[config.mk]
export PLATFORM = asap7
export DESIGN_NAME = fetch_mem_arbiter_flat
export DESIGN_NICKNAME = d
export VERILOG_FILES = /design/src/rtl/fetch_mem_arbiter_if.sv /design/src/rtl/fetch_mem_arbiter.sv /design/src/flat_wrapper.sv
export SDC_FILE = /design/constraint.sdc
export NUM_CORES = 1
export LEC_CHECK = 0
export ABC_AREA = 1
export BUFFER_PORTS_ARGS = -buffer_cell BUFx2_ASAP7_75t_R
export CORE_MARGIN = 1
export CORE_UTILIZATION = 39
export CORNER = TC
export DETAILED_ROUTE_END_ITERATION = 6
export GPL_TIMING_DRIVEN = 0
export MAX_ROUTING_LAYER = M5
export PLACE_DENSITY = 0.76
export REMOVE_ABC_BUFFERS = 1
export SYNTH_ARGS = -nofsm -noshare
export SYNTH_HDL_FRONTEND = slang
export SYNTH_SLANG_ARGS = --single-unit
[constraint.sdc]
# times in ps, capacitances in fF
create_clock -name clock -period 970 [get_ports clock]
set_clock_uncertainty 10 [all_clocks]
set_input_delay 48.5 -clock clock [delete_from_list [all_inputs] [get_ports clock]]
set_output_delay 48.5 -clock clock [all_outputs]
set_load 0.5 [all_outputs]
[src/rtl/fetch_mem_arbiter_if.sv]
`default_nettype none
// ============================================================================
// Module      : fetch_mem_arbiter_if
// Description : Fetch, LSU and memory-bus signal bundle for fetch_mem_arbiter.
//               The master side is the fetch/LSU/memory environment; the
//               slave side is the arbiter.
// Revision    : 1.0 - initial release
// ============================================================================
interface fetch_mem_arbiter_if #(
    parameter int ADDR_W   = 32,
    parameter int DATA_W   = 64,
    parameter int TAG_BITS = 4
);
    logic                fetch_req;
    logic [ADDR_W-1:0]   fetch_addr;
    logic                fetch_gnt;
    logic                fetch_resp_valid;
    logic [DATA_W-1:0]   fetch_resp_data;
    logic                fetch_full;

    logic                lsu_req;
    logic                lsu_is_store;
    logic [ADDR_W-1:0]   lsu_addr;
    logic [DATA_W-1:0]   lsu_wdata;
    logic                lsu_gnt;
    logic                lsu_resp_valid;
    logic [DATA_W-1:0]   lsu_resp_data;

    logic [1:0]          proc2mem_command;
    logic [ADDR_W-1:0]   proc2mem_addr;
    logic [DATA_W-1:0]   proc2mem_data;
    logic [TAG_BITS-1:0] mem2proc_transaction_tag;
    logic [DATA_W-1:0]   mem2proc_data;
    logic [TAG_BITS-1:0] mem2proc_data_tag;

    modport master (
        output fetch_req, fetch_addr,
        output lsu_req, lsu_is_store, lsu_addr, lsu_wdata,
        output mem2proc_transaction_tag, mem2proc_data, mem2proc_data_tag,
        input  fetch_gnt, fetch_resp_valid, fetch_resp_data, fetch_full,
        input  lsu_gnt, lsu_resp_valid, lsu_resp_data,
        input  proc2mem_command, proc2mem_addr, proc2mem_data
    );

    modport slave (
        input  fetch_req, fetch_addr,
        input  lsu_req, lsu_is_store, lsu_addr, lsu_wdata,
        input  mem2proc_transaction_tag, mem2proc_data, mem2proc_data_tag,
        output fetch_gnt, fetch_resp_valid, fetch_resp_data, fetch_full,
        output lsu_gnt, lsu_resp_valid, lsu_resp_data,
        output proc2mem_command, proc2mem_addr, proc2mem_data
    );
endinterface
`default_nettype wire

[src/rtl/fetch_mem_arbiter.sv]
`default_nettype none
// ============================================================================
// Module      : fetch_mem_arbiter
// Description : Shares the memory port between fetch reads and LSU loads and
//               stores, tracks outstanding load tags, routes responses to
//               their owner and squashes fetch reads on branch restore.
//               Optional macro FETCH_MEM_ARB_PERF_EN adds perf counters.
// Revision    : 1.0 - initial release
// ============================================================================
module fetch_mem_arbiter #(
    parameter int ADDR_W        = 32,
    parameter int DATA_W        = 64,
    parameter int TAG_BITS      = 4,
    parameter int STARVE_LIMIT  = 4,
    parameter int MAX_FETCH_OUT = 4
) (
    input  wire logic             clock,
    input  wire logic             reset_n,
    fetch_mem_arbiter_if.slave    bus,
    input  wire logic             restore_valid,
    output logic                  tag_collision
`ifdef FETCH_MEM_ARB_PERF_EN
    ,
    output logic [31:0]           perf_fetch_grants,
    output logic [31:0]           perf_lsu_grants,
    output logic [31:0]           perf_squash_drops
`endif
);

    localparam int c_NUM_TAGS = 1 << TAG_BITS;
    localparam int c_SC_W     = $clog2(STARVE_LIMIT + 1);
    localparam int c_FC_W     = $clog2(MAX_FETCH_OUT + 1);

    localparam logic [1:0] c_BUS_NONE  = 2'd0;
    localparam logic [1:0] c_BUS_LOAD  = 2'd1;
    localparam logic [1:0] c_BUS_STORE = 2'd2;

    localparam logic [c_SC_W-1:0] c_STARVE_LIMIT  = c_SC_W'(STARVE_LIMIT);
    localparam logic [c_FC_W-1:0] c_MAX_FETCH_OUT = c_FC_W'(MAX_FETCH_OUT);

    logic [c_SC_W-1:0]     r_starve_cnt;
    logic [c_FC_W-1:0]     r_fetch_out_cnt;
    logic [c_NUM_TAGS-1:0] r_valid;
    logic [c_NUM_TAGS-1:0] r_owner_fetch;
    logic [c_NUM_TAGS-1:0] r_squashed;
    logic                  r_fetch_resp_valid;
    logic [DATA_W-1:0]     r_fetch_resp_data;
    logic                  r_lsu_resp_valid;
    logic [DATA_W-1:0]     r_lsu_resp_data;
    logic                  r_tag_collision;

    logic                  w_fetch_full;
    logic                  w_fetch_elig;
    logic                  w_lsu_elig;
    logic                  w_sel_fetch;
    logic                  w_sel_lsu;
    logic                  w_accept;
    logic                  w_fetch_gnt;
    logic                  w_lsu_gnt;
    logic                  w_alloc;
    logic                  w_collide;
    logic [TAG_BITS-1:0]   w_ttag;
    logic [TAG_BITS-1:0]   w_dtag;
    logic                  w_resp_hit;
    logic                  w_resp_fetch;
    logic                  w_resp_lsu;
    logic                  w_fetch_deliver;
    logic                  w_fetch_drop;
    logic [c_NUM_TAGS-1:0] w_valid_nxt;
    logic [c_NUM_TAGS-1:0] w_owner_nxt;
    logic [c_NUM_TAGS-1:0] w_squash_nxt;

    // ------------------------------------------------------------------
    // Arbitration and bus drive
    // ------------------------------------------------------------------
    assign w_ttag       = bus.mem2proc_transaction_tag;
    assign w_dtag       = bus.mem2proc_data_tag;
    assign w_fetch_full = (r_fetch_out_cnt == c_MAX_FETCH_OUT);
    // Requests are masked while reset is held so the bus is quiet immediately.
    assign w_fetch_elig = reset_n & bus.fetch_req & ~restore_valid & ~w_fetch_full;
    assign w_lsu_elig   = reset_n & bus.lsu_req;
    assign w_sel_fetch  = w_fetch_elig & (~w_lsu_elig | (r_starve_cnt == c_STARVE_LIMIT));
    assign w_sel_lsu    = w_lsu_elig & ~w_sel_fetch;
    assign w_accept     = |w_ttag;
    assign w_fetch_gnt  = w_sel_fetch & w_accept;
    assign w_lsu_gnt    = w_sel_lsu & w_accept;

    always_comb begin
        bus.proc2mem_command = c_BUS_NONE;
        bus.proc2mem_addr    = '0;
        bus.proc2mem_data    = '0;
        if (w_sel_fetch) begin
            bus.proc2mem_command = c_BUS_LOAD;
            bus.proc2mem_addr    = bus.fetch_addr;
        end else if (w_sel_lsu) begin
            bus.proc2mem_command = bus.lsu_is_store ? c_BUS_STORE : c_BUS_LOAD;
            bus.proc2mem_addr    = bus.lsu_addr;
            bus.proc2mem_data    = bus.lsu_is_store ? bus.lsu_wdata : '0;
        end
    end

    // ------------------------------------------------------------------
    // Tag table: free on response, then allocate on accepted load
    // ------------------------------------------------------------------
    assign w_alloc         = w_fetch_gnt | (w_lsu_gnt & ~bus.lsu_is_store);
    assign w_resp_hit      = (|w_dtag) & r_valid[w_dtag];
    assign w_resp_fetch    = w_resp_hit & r_owner_fetch[w_dtag];
    assign w_resp_lsu      = w_resp_hit & ~r_owner_fetch[w_dtag];
    assign w_fetch_deliver = w_resp_fetch & ~r_squashed[w_dtag] & ~restore_valid;
    assign w_fetch_drop    = w_resp_fetch & ~w_fetch_deliver;
    // A same-tag response in this cycle frees the entry before reuse.
    assign w_collide       = w_alloc & r_valid[w_ttag] & ~(w_resp_hit & (w_dtag == w_ttag));

    always_comb begin
        w_valid_nxt  = r_valid;
        w_owner_nxt  = r_owner_fetch;
        w_squash_nxt = r_squashed;
        if (restore_valid) begin
            w_squash_nxt = r_squashed | (r_valid & r_owner_fetch);
        end
        if (w_resp_hit) begin
            w_valid_nxt[w_dtag] = 1'b0;
        end
        if (w_alloc) begin
            w_valid_nxt[w_ttag]  = 1'b1;
            w_owner_nxt[w_ttag]  = w_fetch_gnt;
            w_squash_nxt[w_ttag] = 1'b0;
        end
    end

    always_ff @(posedge clock or negedge reset_n) begin
        if (!reset_n) begin
            r_valid            <= '0;
            r_owner_fetch      <= '0;
            r_squashed         <= '0;
            r_starve_cnt       <= '0;
            r_fetch_out_cnt    <= '0;
            r_fetch_resp_valid <= 1'b0;
            r_fetch_resp_data  <= '0;
            r_lsu_resp_valid   <= 1'b0;
            r_lsu_resp_data    <= '0;
            r_tag_collision    <= 1'b0;
        end else begin
            r_valid       <= w_valid_nxt;
            r_owner_fetch <= w_owner_nxt;
            r_squashed    <= w_squash_nxt;

            if (w_fetch_elig & ~w_fetch_gnt) begin
                if (r_starve_cnt != c_STARVE_LIMIT) begin
                    r_starve_cnt <= r_starve_cnt + c_SC_W'(1);
                end
            end else begin
                r_starve_cnt <= '0;
            end

            if (w_fetch_gnt & ~w_resp_fetch) begin
                r_fetch_out_cnt <= r_fetch_out_cnt + c_FC_W'(1);
            end else if (~w_fetch_gnt & w_resp_fetch) begin
                r_fetch_out_cnt <= r_fetch_out_cnt - c_FC_W'(1);
            end

            r_fetch_resp_valid <= w_fetch_deliver;
            r_lsu_resp_valid   <= w_resp_lsu;
            if (w_fetch_deliver) begin
                r_fetch_resp_data <= bus.mem2proc_data;
            end
            if (w_resp_lsu) begin
                r_lsu_resp_data <= bus.mem2proc_data;
            end

            if (w_collide) begin
                r_tag_collision <= 1'b1;
            end
        end
    end

    assign bus.fetch_gnt        = w_fetch_gnt;
    assign bus.lsu_gnt          = w_lsu_gnt;
    assign bus.fetch_full       = w_fetch_full;
    // A restore in the delivery cycle still kills the stale line.
    assign bus.fetch_resp_valid = r_fetch_resp_valid & ~restore_valid;
    assign bus.fetch_resp_data  = r_fetch_resp_data;
    assign bus.lsu_resp_valid   = r_lsu_resp_valid;
    assign bus.lsu_resp_data    = r_lsu_resp_data;
    assign tag_collision        = r_tag_collision;

`ifdef FETCH_MEM_ARB_PERF_EN
    logic [31:0] w_drop_inc;

    assign w_drop_inc = 32'(w_fetch_drop) + 32'(r_fetch_resp_valid & restore_valid);

    always_ff @(posedge clock or negedge reset_n) begin
        if (!reset_n) begin
            perf_fetch_grants <= '0;
            perf_lsu_grants   <= '0;
            perf_squash_drops <= '0;
        end else begin
            perf_fetch_grants <= perf_fetch_grants + 32'(w_fetch_gnt);
            perf_lsu_grants   <= perf_lsu_grants + 32'(w_lsu_gnt);
            perf_squash_drops <= perf_squash_drops + w_drop_inc;
        end
    end
`endif

endmodule
`default_nettype wire

[src/flat_wrapper.sv]
// flat-port wrapper written by rule: the top's interface ports become plain ports
module fetch_mem_arbiter_flat 
#(
    parameter int ADDR_W        = 32,
    parameter int DATA_W        = 64,
    parameter int TAG_BITS      = 4,
    parameter int STARVE_LIMIT  = 4,
    parameter int MAX_FETCH_OUT = 4
)
  (clock, reset_n, restore_valid, tag_collision, bus_fetch_req, bus_fetch_addr, bus_lsu_req, bus_lsu_is_store, bus_lsu_addr, bus_lsu_wdata, bus_mem2proc_transaction_tag, bus_mem2proc_data, bus_mem2proc_data_tag, bus_fetch_gnt, bus_fetch_resp_valid, bus_fetch_resp_data, bus_fetch_full, bus_lsu_gnt, bus_lsu_resp_valid, bus_lsu_resp_data, bus_proc2mem_command, bus_proc2mem_addr, bus_proc2mem_data);
  fetch_mem_arbiter_if #(.ADDR_W(ADDR_W), .DATA_W(DATA_W), .TAG_BITS(TAG_BITS)) bus_i ();
  input  wire logic clock;
  input  wire logic reset_n;
  input  wire logic restore_valid;
  output logic tag_collision;
  input wire logic [$bits(bus_i.fetch_req)-1:0] bus_fetch_req;
  input wire logic [$bits(bus_i.fetch_addr)-1:0] bus_fetch_addr;
  input wire logic [$bits(bus_i.lsu_req)-1:0] bus_lsu_req;
  input wire logic [$bits(bus_i.lsu_is_store)-1:0] bus_lsu_is_store;
  input wire logic [$bits(bus_i.lsu_addr)-1:0] bus_lsu_addr;
  input wire logic [$bits(bus_i.lsu_wdata)-1:0] bus_lsu_wdata;
  input wire logic [$bits(bus_i.mem2proc_transaction_tag)-1:0] bus_mem2proc_transaction_tag;
  input wire logic [$bits(bus_i.mem2proc_data)-1:0] bus_mem2proc_data;
  input wire logic [$bits(bus_i.mem2proc_data_tag)-1:0] bus_mem2proc_data_tag;
  output wire logic [$bits(bus_i.fetch_gnt)-1:0] bus_fetch_gnt;
  output wire logic [$bits(bus_i.fetch_resp_valid)-1:0] bus_fetch_resp_valid;
  output wire logic [$bits(bus_i.fetch_resp_data)-1:0] bus_fetch_resp_data;
  output wire logic [$bits(bus_i.fetch_full)-1:0] bus_fetch_full;
  output wire logic [$bits(bus_i.lsu_gnt)-1:0] bus_lsu_gnt;
  output wire logic [$bits(bus_i.lsu_resp_valid)-1:0] bus_lsu_resp_valid;
  output wire logic [$bits(bus_i.lsu_resp_data)-1:0] bus_lsu_resp_data;
  output wire logic [$bits(bus_i.proc2mem_command)-1:0] bus_proc2mem_command;
  output wire logic [$bits(bus_i.proc2mem_addr)-1:0] bus_proc2mem_addr;
  output wire logic [$bits(bus_i.proc2mem_data)-1:0] bus_proc2mem_data;
  assign bus_i.fetch_req = bus_fetch_req;
  assign bus_i.fetch_addr = bus_fetch_addr;
  assign bus_i.lsu_req = bus_lsu_req;
  assign bus_i.lsu_is_store = bus_lsu_is_store;
  assign bus_i.lsu_addr = bus_lsu_addr;
  assign bus_i.lsu_wdata = bus_lsu_wdata;
  assign bus_i.mem2proc_transaction_tag = bus_mem2proc_transaction_tag;
  assign bus_i.mem2proc_data = bus_mem2proc_data;
  assign bus_i.mem2proc_data_tag = bus_mem2proc_data_tag;
  assign bus_fetch_gnt = bus_i.fetch_gnt;
  assign bus_fetch_resp_valid = bus_i.fetch_resp_valid;
  assign bus_fetch_resp_data = bus_i.fetch_resp_data;
  assign bus_fetch_full = bus_i.fetch_full;
  assign bus_lsu_gnt = bus_i.lsu_gnt;
  assign bus_lsu_resp_valid = bus_i.lsu_resp_valid;
  assign bus_lsu_resp_data = bus_i.lsu_resp_data;
  assign bus_proc2mem_command = bus_i.proc2mem_command;
  assign bus_proc2mem_addr = bus_i.proc2mem_addr;
  assign bus_proc2mem_data = bus_i.proc2mem_data;
  fetch_mem_arbiter #(.ADDR_W(ADDR_W), .DATA_W(DATA_W), .TAG_BITS(TAG_BITS), .STARVE_LIMIT(STARVE_LIMIT), .MAX_FETCH_OUT(MAX_FETCH_OUT)) u_core (.clock(clock), .reset_n(reset_n), .bus(bus_i), .restore_valid(restore_valid), .tag_collision(tag_collision));
endmodule
==> results.cfg, run 1 <==
[cts]
cts_buffers = 17
cts_resized = 0
clk_pin_slew_worst_paths_ps = 20
clk_latency_ps = 88
cts_sinks = 182
clockRootBuffer = BUFx4
clockBufferDepth = 2
htree_levels = 4
cts_tree = done

[synthesis]
ys_top_cells_by_count = INVx1 (203), DFFASRHQNx1 (182), NAND2x1 (131), NOR2x1 (111), OAI21x1 (94)
synth_top_cell_by_area = DFFASRHQNx1
synthFlopType = DFFASRHQNx1
yosys_warnings = 1
synthTopCellsByArea = DFFASRHQNx1 (43%), NAND2x1 (7.1%), OAI21x1 (6.8%)
synthCells = 1185
synthMostInstantiatedCell = INVx1
async_flop_share_pct = 100
ys_seq_area_share_pct = 42.5
synth.top_cell.area_share_pct = 42.5
avgSynthCellArea_um2 = 0.137
ys_types = 34
synth_area_um2 = 162
synth-seq-cells = 182

[timing]
drv_slew = 0
period_needed_ps = 633
fin_crit_sh_pct = 65.3
final-hold-violation-count = 0
worstMarginPinSlew_ps = 218
setup_viol = 0
slew_headroom_pct = 31.7
max_freq_ghz = 1.58
grt_setup_unrepaired = no

[power_and_ir_drop]
irDropWorstVdd_v = 0.00160
total_power_mw = 0.973
p_leak_nw = 169
powerDensity_nw_per_um2 = 4340

[route]
vias_per_cell = 6.63
drt_wl_total_um = 4870
post_drt_wl_per_cell_um = 2.28
drt_pass1_iterations = 4
drt_iter0_drc = 381
final_antenna_net_count = 0
num_vias = 14200
drc = 0

[floorplanning]
dieArea_um2 = 502
core_area_um2 = 412
ios = 438
start_util_pct = 39.4
rows = 75
fp.dieW_um = 22.4
fp.dieH_um = 22.4

[critical_path]
r2r_end = u_core.bus.fetch_resp_data[55]
cp_common_cell = BUFx2
reg2reg_depth = 13
cpPeakStageDelay_ps = 92
reg2reg_from = u_core.r_owner_fetch[12]
worst-setup-path-type = in -> out
worstSetupStartpointType = input port
cp-end-kind = output pin
crit_chain = BUFx2 -> BUFx2 -> BUFx2 -> BUFx5 -> BUFx2 -> BUFx24 -> BUFx24 -> NAND2x1 -> INVx1 -> OA21x2 -> INVx1 -> NAND2x2 -> OAI21x1 -> BUFx2
worstPathArrival_ps = 575
path_max_fanout = 63
r2r_slack_ps = 455
crit_required_ps = 912
cpMaxStageDelayCell = INVx1

[min_path]
worstHoldPathCells = 5
holdCritPathClass = in -> reg
worstHoldStart = bus_mem2proc_data[41]
hold_end = u_core.bus.fetch_resp_data[41]

[place]
port_buffers = 437
gp_congestion = 0.803
dp.cells = 1908
place_hpwl_um = 3540

[final_layout]
fillers = 1857
drive_gt1_share_pct = 40.5
final_cells = 2136
final_core_util_pct = 54.4
area_growth_pct = 38.3
final_nets = 2180
antennaDiodeCount = 0
multi_input_area_um2 = 75.0
seqCellArea_um2 = 69.0

[grt]
grt_first_pass_wirelength_um = 7140
grt_max_degree = 67
grt.overflow.total = 0
grt_util_all_layers_pct = 14.5
grt_pass1_vias = 12800

[outcome]
status = finished clean

[flow_run]
max-cap-violations = 0
-- through the flow --
stage | area, µm² | setup TNS (ps) | hold slack [ps] | setup WS, ps
3_5_place_dp | 205 | 0 | 37.5 | 347
6_report | 224 | 0 | 5.82 | 337
4_1_cts | 221 | 0 | 0.0194 | 365
2_1_floorplan | 161 | 0 | 17.3 | 51.2
3_3_place_gp | 198 | -20854 | 48.6 | -328
5_1_grt | 224 | 0 | -0.00702 | 327
-- cell usage in the layout (no fill, tap or decap), drive strengths merged, types with 2 or more instances in the layout --
master	count
BUF	680
INV	219
NAND2	196
DFFASRHQN	182
TIEHI	182
NOR2	120
OAI21	94
AO21	86
AND3	82
AO32	34
AOI21	25
OA21	18
OR3	12
AOI22	11
NAND3	10
NOR3	8
AO22	8
AND2	7
XOR2	4
OR4	2
CKINVDC	2
-- routing by layer --
layer | up-vias | track usage [%] | wire length [µm]
M1 | 5159 | - | -
M2 | 7584 | 23.1 | 1560
M3 | 1219 | 22.2 | 2350
M4 | 202 | 6.03 | 754
M5 | 0 | 3.46 | 201
M6 | 0 | - | 0
M7 | - | - | 0
-- critical path: cells and delay by family --
family                 cells  cell delay (ps)
buffers and inverters     10              337
AND/OR/NAND/NOR            2               84
AO/OA/AOI/OAI              2               66
-- flip-flops by register name (all words and copies together) (netlist names) --
signal and cells:
u_core.tag_collision 1, u_core.r_starve_cnt 3, u_core.bus.lsu_resp_valid 1, u_core.r_fetch_out_cnt 3, u_core.r_valid 15, u_core.r_owner_fetch 15, u_core.bus.lsu_resp_data 64, u_core.r_fetch_resp_valid 1
u_core.r_squashed 15, u_core.bus.fetch_resp_data 64
-- logic make-up (layout without fill, tap and decap cells) --
family | after synthesis | count (layout) | share of synthesized area [%]
fa+ha+maj | 1 | 1 | 0.126
simple gates | 437 | 437 | 27.1
other cells | 1 | 182 | 0.0270
buf+inv | 281 | 901 | 11.2
flops | 182 | 182 | 42.5
xor+xnor | 5 | 5 | 0.494
compound gates | 278 | 278 | 18.6
-- power by group --
part	switching (mW)	internal [mW]	total, mW	leakage [nW]
registers	0.0523	0.323	0.376	30.4
logic	0.216	0.203	0.419	131
clock network	0.0898	0.0885	0.178	7.05
total	0.358	0.615	0.973	169
-- worst max-delay path by stage --
stage,from,endpoint,slack (ps),cells past startpoint
6_report,reset_n,bus_proc2mem_command[0],337,14
5_1_grt,reset_n,bus_proc2mem_command[0],327,14
4_1_cts,reset_n,bus_proc2mem_command[0],365,14
3_5_place_dp,bus_mem2proc_data_tag[1],u_core.bus.fetch_resp_data[12],347,15
3_3_place_gp,bus_mem2proc_data_tag[1],u_core.bus.fetch_resp_data[12],-328,10
2_1_floorplan,bus_mem2proc_data_tag[1],u_core.bus.fetch_resp_data[0],51,9
-- area by class of cell --
| type | instances | area share [%] |
|---|---|---|
| inverters | 210 | 4.17 |
| repair buffers | 659 | 23.8 |
| well taps | 150 | 1.95 |
| multi-input cells | 721 | 33.4 |
| flip-flops and latches | 182 | 30.7 |
| clock buffers | 21 | 1.73 |
| clock inverters | 11 | 0.676 |
| tie cells | 182 | 3.55 |
-- timing repair --
action / CTS / global route
setup buffers: 0 / 0
endpoints found under the setup margin: 0 / 0
hold buffers: 150 / 46
hold endpoints to repair: 196 / 69
Note: power is estimated with default switching activity, not from simulation.
==> inputs of run 2 (changes only) <==
--- a/config.mk
+++ b/config.mk
@@ -13,7 +13,7 @@
 export DETAILED_ROUTE_END_ITERATION = 6
 export GPL_TIMING_DRIVEN = 0
 export MAX_ROUTING_LAYER = M5
-export PLACE_DENSITY = 0.76
+export PLACE_DENSITY = 0.79
 export REMOVE_ABC_BUFFERS = 1
 export SYNTH_ARGS = -nofsm -noshare
 export SYNTH_HDL_FRONTEND = slang
==> constraint.sdc (replaced) <==
# times in ps, capacitances in fF
create_clock -name clock -period 525 [get_ports clock]
set_clock_uncertainty 10 [all_clocks]
set_input_delay 26.25 -clock clock [delete_from_list [all_inputs] [get_ports clock]]
set_output_delay 26.25 -clock clock [all_outputs]
set_load 0.5 [all_outputs]
==> run 2 against run 1 <==
Net effect:
- sequential share of layout area fell by 1.9 points
- first-iteration DRC count fell by 13%
- highest routed layer unchanged
- critical path type is now in -> reg
- sequential power rose by 86%
- worst setup slack lost 330 ps
- final cell count increased by 9.6%
- sequential cell count stayed put
- largest power group unchanged
==> results.cfg, run 2 (synthesis gave the netlist of run 1 again) <==
[outcome]
status = finished clean

[power_and_ir_drop]
powerDensity_nw_per_um2 = 7990
p_leak_nw = 187
irDropWorstVdd_v = 0.00282

[place]
port_buffers = 437
dpl_cell_area_um2 = 204
pre_cts_ws_ps = -64.6
gp_congestion = 0.702
dp.cells = 1907
place_hpwl_um = 3530

[timing]
fin_hold_ws_ps = 5.66
final.setup.worst_slack_ps = 11.6
worstMarginPinSlew_ps = 270
max_freq_ghz = 1.95
slew_headroom_pct = 15.7
period_needed_ps = 513
setup_viol = 0
final-hold-violation-count = 0
drv_slew = 0
fin_crit_sh_pct = 97.8

[floorplanning]
start_util_pct = 39.4
rows = 75
ios = 438
fp.dieW_um = 22.4
dieArea_um2 = 502
fp.dieH_um = 22.4
core_area_um2 = 412

[grt]
grt.busiest_layer = M3
grt_first_pass_wirelength_um = 8110
grtUsagem4_pct = 5.75
grt_util_all_layers_pct = 16.6
grt_max_degree = 67
grt_use_m3_pct = 27.4
grt_pass1_vias = 14500
grtUsagem2_pct = 25.7
grt.overflow.total = 0

[final_layout]
seqCellArea_um2 = 69.0
final_nets = 2385
mostFrequentLayoutCells = BUFx2 (836), INVx1 (202), DFFASRHQNx1 (182), TIEHIx1 (182), NAND2x1 (129)
fillers = 1728
multi_input_area_um2 = 75.3
antennaDiodeCount = 0
final_cells = 2340
area_growth_pct = 47.5
final_area_um2 = 239
drive_gt1_share_pct = 46.2
layout_commonest_cell = BUFx2

[critical_path]
worstSetupStartpointType = input port
cp-end-kind = flip-flop
path_max_fanout = 17
crit_required_ps = 579
worst-setup-path-type = in -> reg
worstPathArrival_ps = 568

[route]
post_drt_wl_per_cell_um = 2.29
drc = 0
route.m4.wl_um = 808
drt_iter0_drc = 330
drt_wl_total_um = 5360
drt_pass1_iterations = 4
num_vias = 15400
vias_per_cell = 6.59
final_antenna_net_count = 0
m3_length_um = 2710
wl_m2_um = 1660

[cts]
clockRootBuffer = BUFx4
cts_buffers = 17
cts_sinks = 182
cts_tree = done
clockBufferDepth = 2
clk_pin_slew_worst_paths_ps = 17
htree_levels = 4
clk_latency_ps = 89

[min_path]
holdCritPathClass = in -> async

[flow_run]
max-cap-violations = 0
==> run 2: changes by cell type in the layout (fill, tap and decap cells not counted), moves of 2 or more <==
cell     previous run  this run
BUFx2             634       836
NAND2x1           131       129
NAND2x2            65        67
BUFx12f             1         4
NOR2x2              9        11
BUFx8               1         4
BUFx16f            11         9
==> run 2: path summary, 6_finish.rpt <==
kind,start,to,slack (ps),cells past startpoint
hold / removal,reset_n,u_core.r_owner_fetch[10],6,5
max in group asynchronous,reset_n,u_core.bus.lsu_resp_data[2],354,6
setup / recovery,bus_mem2proc_data_tag[1],u_core.bus.fetch_resp_data[54],12,16
setup reg to reg,u_core.r_fetch_out_cnt[2],u_core.r_squashed[14],28,10
min in group clock,bus_mem2proc_data[17],u_core.bus.lsu_resp_data[17],6,5
hold reg to reg,u_core.r_squashed[11],u_core.r_squashed[11],48,1
==> run 2: timing repair <==
| action | in CTS | in global routing |
|---|---|---|
| pin swaps | 0 | 2 |
| setup buffers | 0 | 1 |
| cloned | 0 | 1 |
| endpoints found under the setup margin | 16 | 38 |
| hold buffers | 388 | 12 |
| hold endpoints to repair | 220 | 23 |
==> run 2: per-layer routing <==
layer | share of wire, % | up-vias
M1 | - | 5569
M2 | 31 | 8248
M3 | 51 | 1418
M4 | 15 | 194
M5 | 3.4 | 0
M6 | 0 | 0
M7 | 0 | -
==> run 2: per-stage QoR <==
| step | util, % | power (mW) | TNS (ps) |
|---|---|---|---|
| 6_report | 58.1 | 1.91 | 0 |
| 5_1_grt | 58.1 | 1.98 | -2.98 |
| 4_1_cts | 57.8 | 1.88 | 0 |
| 3_5_place_dp | 49.6 | 1.44 | -2057 |
| 3_3_place_gp | 47.9 | 1.41 | -111574 |
| 2_1_floorplan | - | 1.14 | -23724 |
==> run 2: final cells by class <==
| cell class | instances | share of cell area [%] |
|---|---|---|
| multi-input combinational | 722 | 31.5 |
| sequential | 182 | 28.8 |
| timing repair buffer | 863 | 28.4 |
| inverter | 210 | 3.92 |
| tie | 182 | 3.33 |
| clock buffer | 23 | 1.83 |
| tap | 150 | 1.83 |
| clock inverter | 8 | 0.402 |
==> run 2: worst max-delay path: stages <==
cell and delay, ps:
BUFx2 55, INVx5 48, NOR2x2 43, NAND2x1 32, OA21x2 28, AND2x2 22
NAND3x1 26, BUFx10 38, NOR2x2 52, BUFx12f 38, BUFx12f 25, BUFx16f 31
NAND2x2 10, BUFx2 22, NAND2x2 9, BUFx2 19
==> run 2: power breakdown <==
part,internal (mW),switching (mW)
Sequential,0.598,0.101
Combinational,0.442,0.432
Clock,0.178,0.161
Total,1.22,0.694
==> inputs of run 3 (changes only) <==
--- a/config.mk
+++ b/config.mk
@@ -13,7 +13,7 @@
 export DETAILED_ROUTE_END_ITERATION = 6
 export GPL_TIMING_DRIVEN = 0
 export MAX_ROUTING_LAYER = M5
-export PLACE_DENSITY = 0.79
+export PLACE_DENSITY = 0.74
 export REMOVE_ABC_BUFFERS = 1
 export SYNTH_ARGS = -nofsm -noshare
 export SYNTH_HDL_FRONTEND = slang
==> run 3 against run 2 <==
Net effect:
- sequential share of layout area hardly changed
- final cell count is 0.26% lower
- register-to-register slack worse by 12 ps
- total power down 0.40%
- combinational power shrank 2%
- global-route usage is 0.35 points lower
- critical path depth unchanged
- clock power increased by 4%
- largest power group unchanged
- via count shrank 0.88%
==> results.cfg, run 3 (synthesis gave the netlist of run 1 again) <==
[place]
place_hpwl_um = 3530
dp.cells = 1909
gp_congestion = 0.715
port_buffers = 437

[grt]
grt_pass1_vias = 14400
grt_first_pass_wirelength_um = 7950
grt_util_all_layers_pct = 16.3
grt_max_degree = 69
grt.overflow.total = 0

[final_layout]
mostFrequentLayoutCells = BUFx2 (817), INVx1 (202), DFFASRHQNx1 (182), TIEHIx1 (182), NAND2x1 (130)
antennaDiodeCount = 0
drive_gt1_share_pct = 46.0
final_cells = 2334
area_growth_pct = 47.5
final_nets = 2378
layout_commonest_cell = BUFx2

[timing]
fin_crit_sh_pct = 99.4
drv_slew = 0
period_needed_ps = 522
grt_setup_unrepaired = no
setup_viol = 0
worstMarginPinSlew_ps = 229
max_freq_ghz = 1.92
slew_headroom_pct = 28.4
final-hold-violation-count = 0
timing.setup.tns_ps = 0

[floorplanning]
rows = 75
ios = 438
fp.dieW_um = 22.4
dieArea_um2 = 502
core_area_um2 = 412
fp.dieH_um = 22.4
start_util_pct = 39.4

[critical_path]
crit_required_ps = 489
crit_chain = BUFx2 -> BUFx5 -> BUFx24 -> BUFx2 -> BUFx2 -> BUFx24 -> NAND2x2 -> INVx1 -> OA21x2 -> NOR2x1 -> NOR2x1 -> BUFx6f -> BUFx10 -> BUFx6f -> AO32x1 -> BUFx2
worstPathArrival_ps = 485
worstSetupStartpointType = input port
cpPeakStageDelay_ps = 34
cpMaxStageDelayCell = AO32x1
cp_common_cell = BUFx2
path_max_fanout = 46
worst-setup-path-type = in -> out
cp-end-kind = output pin

[route]
drt_pass1_iterations = 6
num_vias = 15300
final_antenna_net_count = 0
drt_iter0_drc = 339
drt_wl_total_um = 5260
post_drt_wl_per_cell_um = 2.25
vias_per_cell = 6.55
drc = 0

[power_and_ir_drop]
powerDensity_nw_per_um2 = 7960
p_leak_nw = 188
irDropWorstVdd_v = 0.00283

[cts]
clk_pin_slew_worst_paths_ps = 18
clk_latency_ps = 89
cts_buffers = 17
cts_sinks = 182
htree_levels = 4
clockRootBuffer = BUFx4
cts_tree = done
clockBufferDepth = 2

[min_path]
holdCritPathClass = in -> reg

[outcome]
status = finished clean

[flow_run]
max-cap-violations = 0
## run 3: cell count changes in the layout (fill, tap and decap cells not counted), moves of 3 or more
cell	change
BUFx2	-19
BUFx3	+11
BUFx12f	-3
BUFx8	-3
## run 3: metrics by stage
step | power (mW) | setup slack [ps] | hold WS (ps) | utilization [%] | area (µm²)
after CTS | 1.88 | 10.5 | 0.200 | 57.7 | 238
after global routing | 1.97 | 0.441 | 0.426 | 58.0 | 239
after floorplan | 1.14 | -372 | -4.91 | - | 161
after detailed placement | 1.43 | -127 | 23.1 | 49.7 | 205
after global placement | 1.41 | -775 | 42.1 | 47.9 | 198
final | 1.90 | 3.29 | 5.79 | 58.0 | 239
## run 3: layout make-up
class,count,area [µm²]
inverters,210,9.37
clock inverters,10,1.01
tie cells,182,7.96
flip-flops and latches,182,69.0
clock buffers,22,4.36
repair buffers,857,68.0
well taps,150,4.37
multi-input cells,721,75.2
fillers,1771,173
## run 3: timing repair
item                                   CTS  global route
pin swaps                                1             1
endpoints found under the hold margin  230             8
hold buffers                           375             8
gates resized for setup                  2             3
setup endpoints to repair               29            47
setup buffers                            1             9
## run 3: per-layer routing
| layer | vias to the layer above | routed length, µm | GRT usage [%] |
|---|---|---|---|
| M6 | 0 | 0 | - |
| M4 | 191 | 829 | 5.98 |
| M5 | 0 | 184 | 3.26 |
| M3 | 1408 | 2650 | 26.7 |
| M1 | 5554 | - | - |
| M2 | 8140 | 1600 | 25.0 |
| M7 | - | 0 | - |
## run 3: final timing paths
kind / from / to / slack [ps] / cells after the start
max in group asynchronous: reset_n / u_core.tag_collision / 416 / 4
setup reg to reg: u_core.r_owner_fetch[12] / u_core.bus.fetch_resp_data[62] / 16 / 15
hold / removal: restore_valid / u_core.r_squashed[4] / 6 / 4
hold reg to reg: u_core.r_squashed[2] / u_core.r_squashed[2] / 49 / 1
setup / recovery: reset_n / bus_proc2mem_addr[31] / 3 / 16
min in group asynchronous: reset_n / u_core.bus.fetch_resp_data[62] / 8 / 5
## run 3: worst max-delay path: cells and delay by family
family | cells | cell delay [ps]
buffers and inverters | 11 | 278
AO/OA/AOI/OAI | 2 | 59
AND/OR/NAND/NOR | 3 | 90
## run 3: where the power goes
group	switching, mW	internal [mW]	total [mW]
registers	0.0991	0.598	0.697
clock network	0.169	0.182	0.352
logic	0.424	0.432	0.856
total	0.693	1.21	1.90
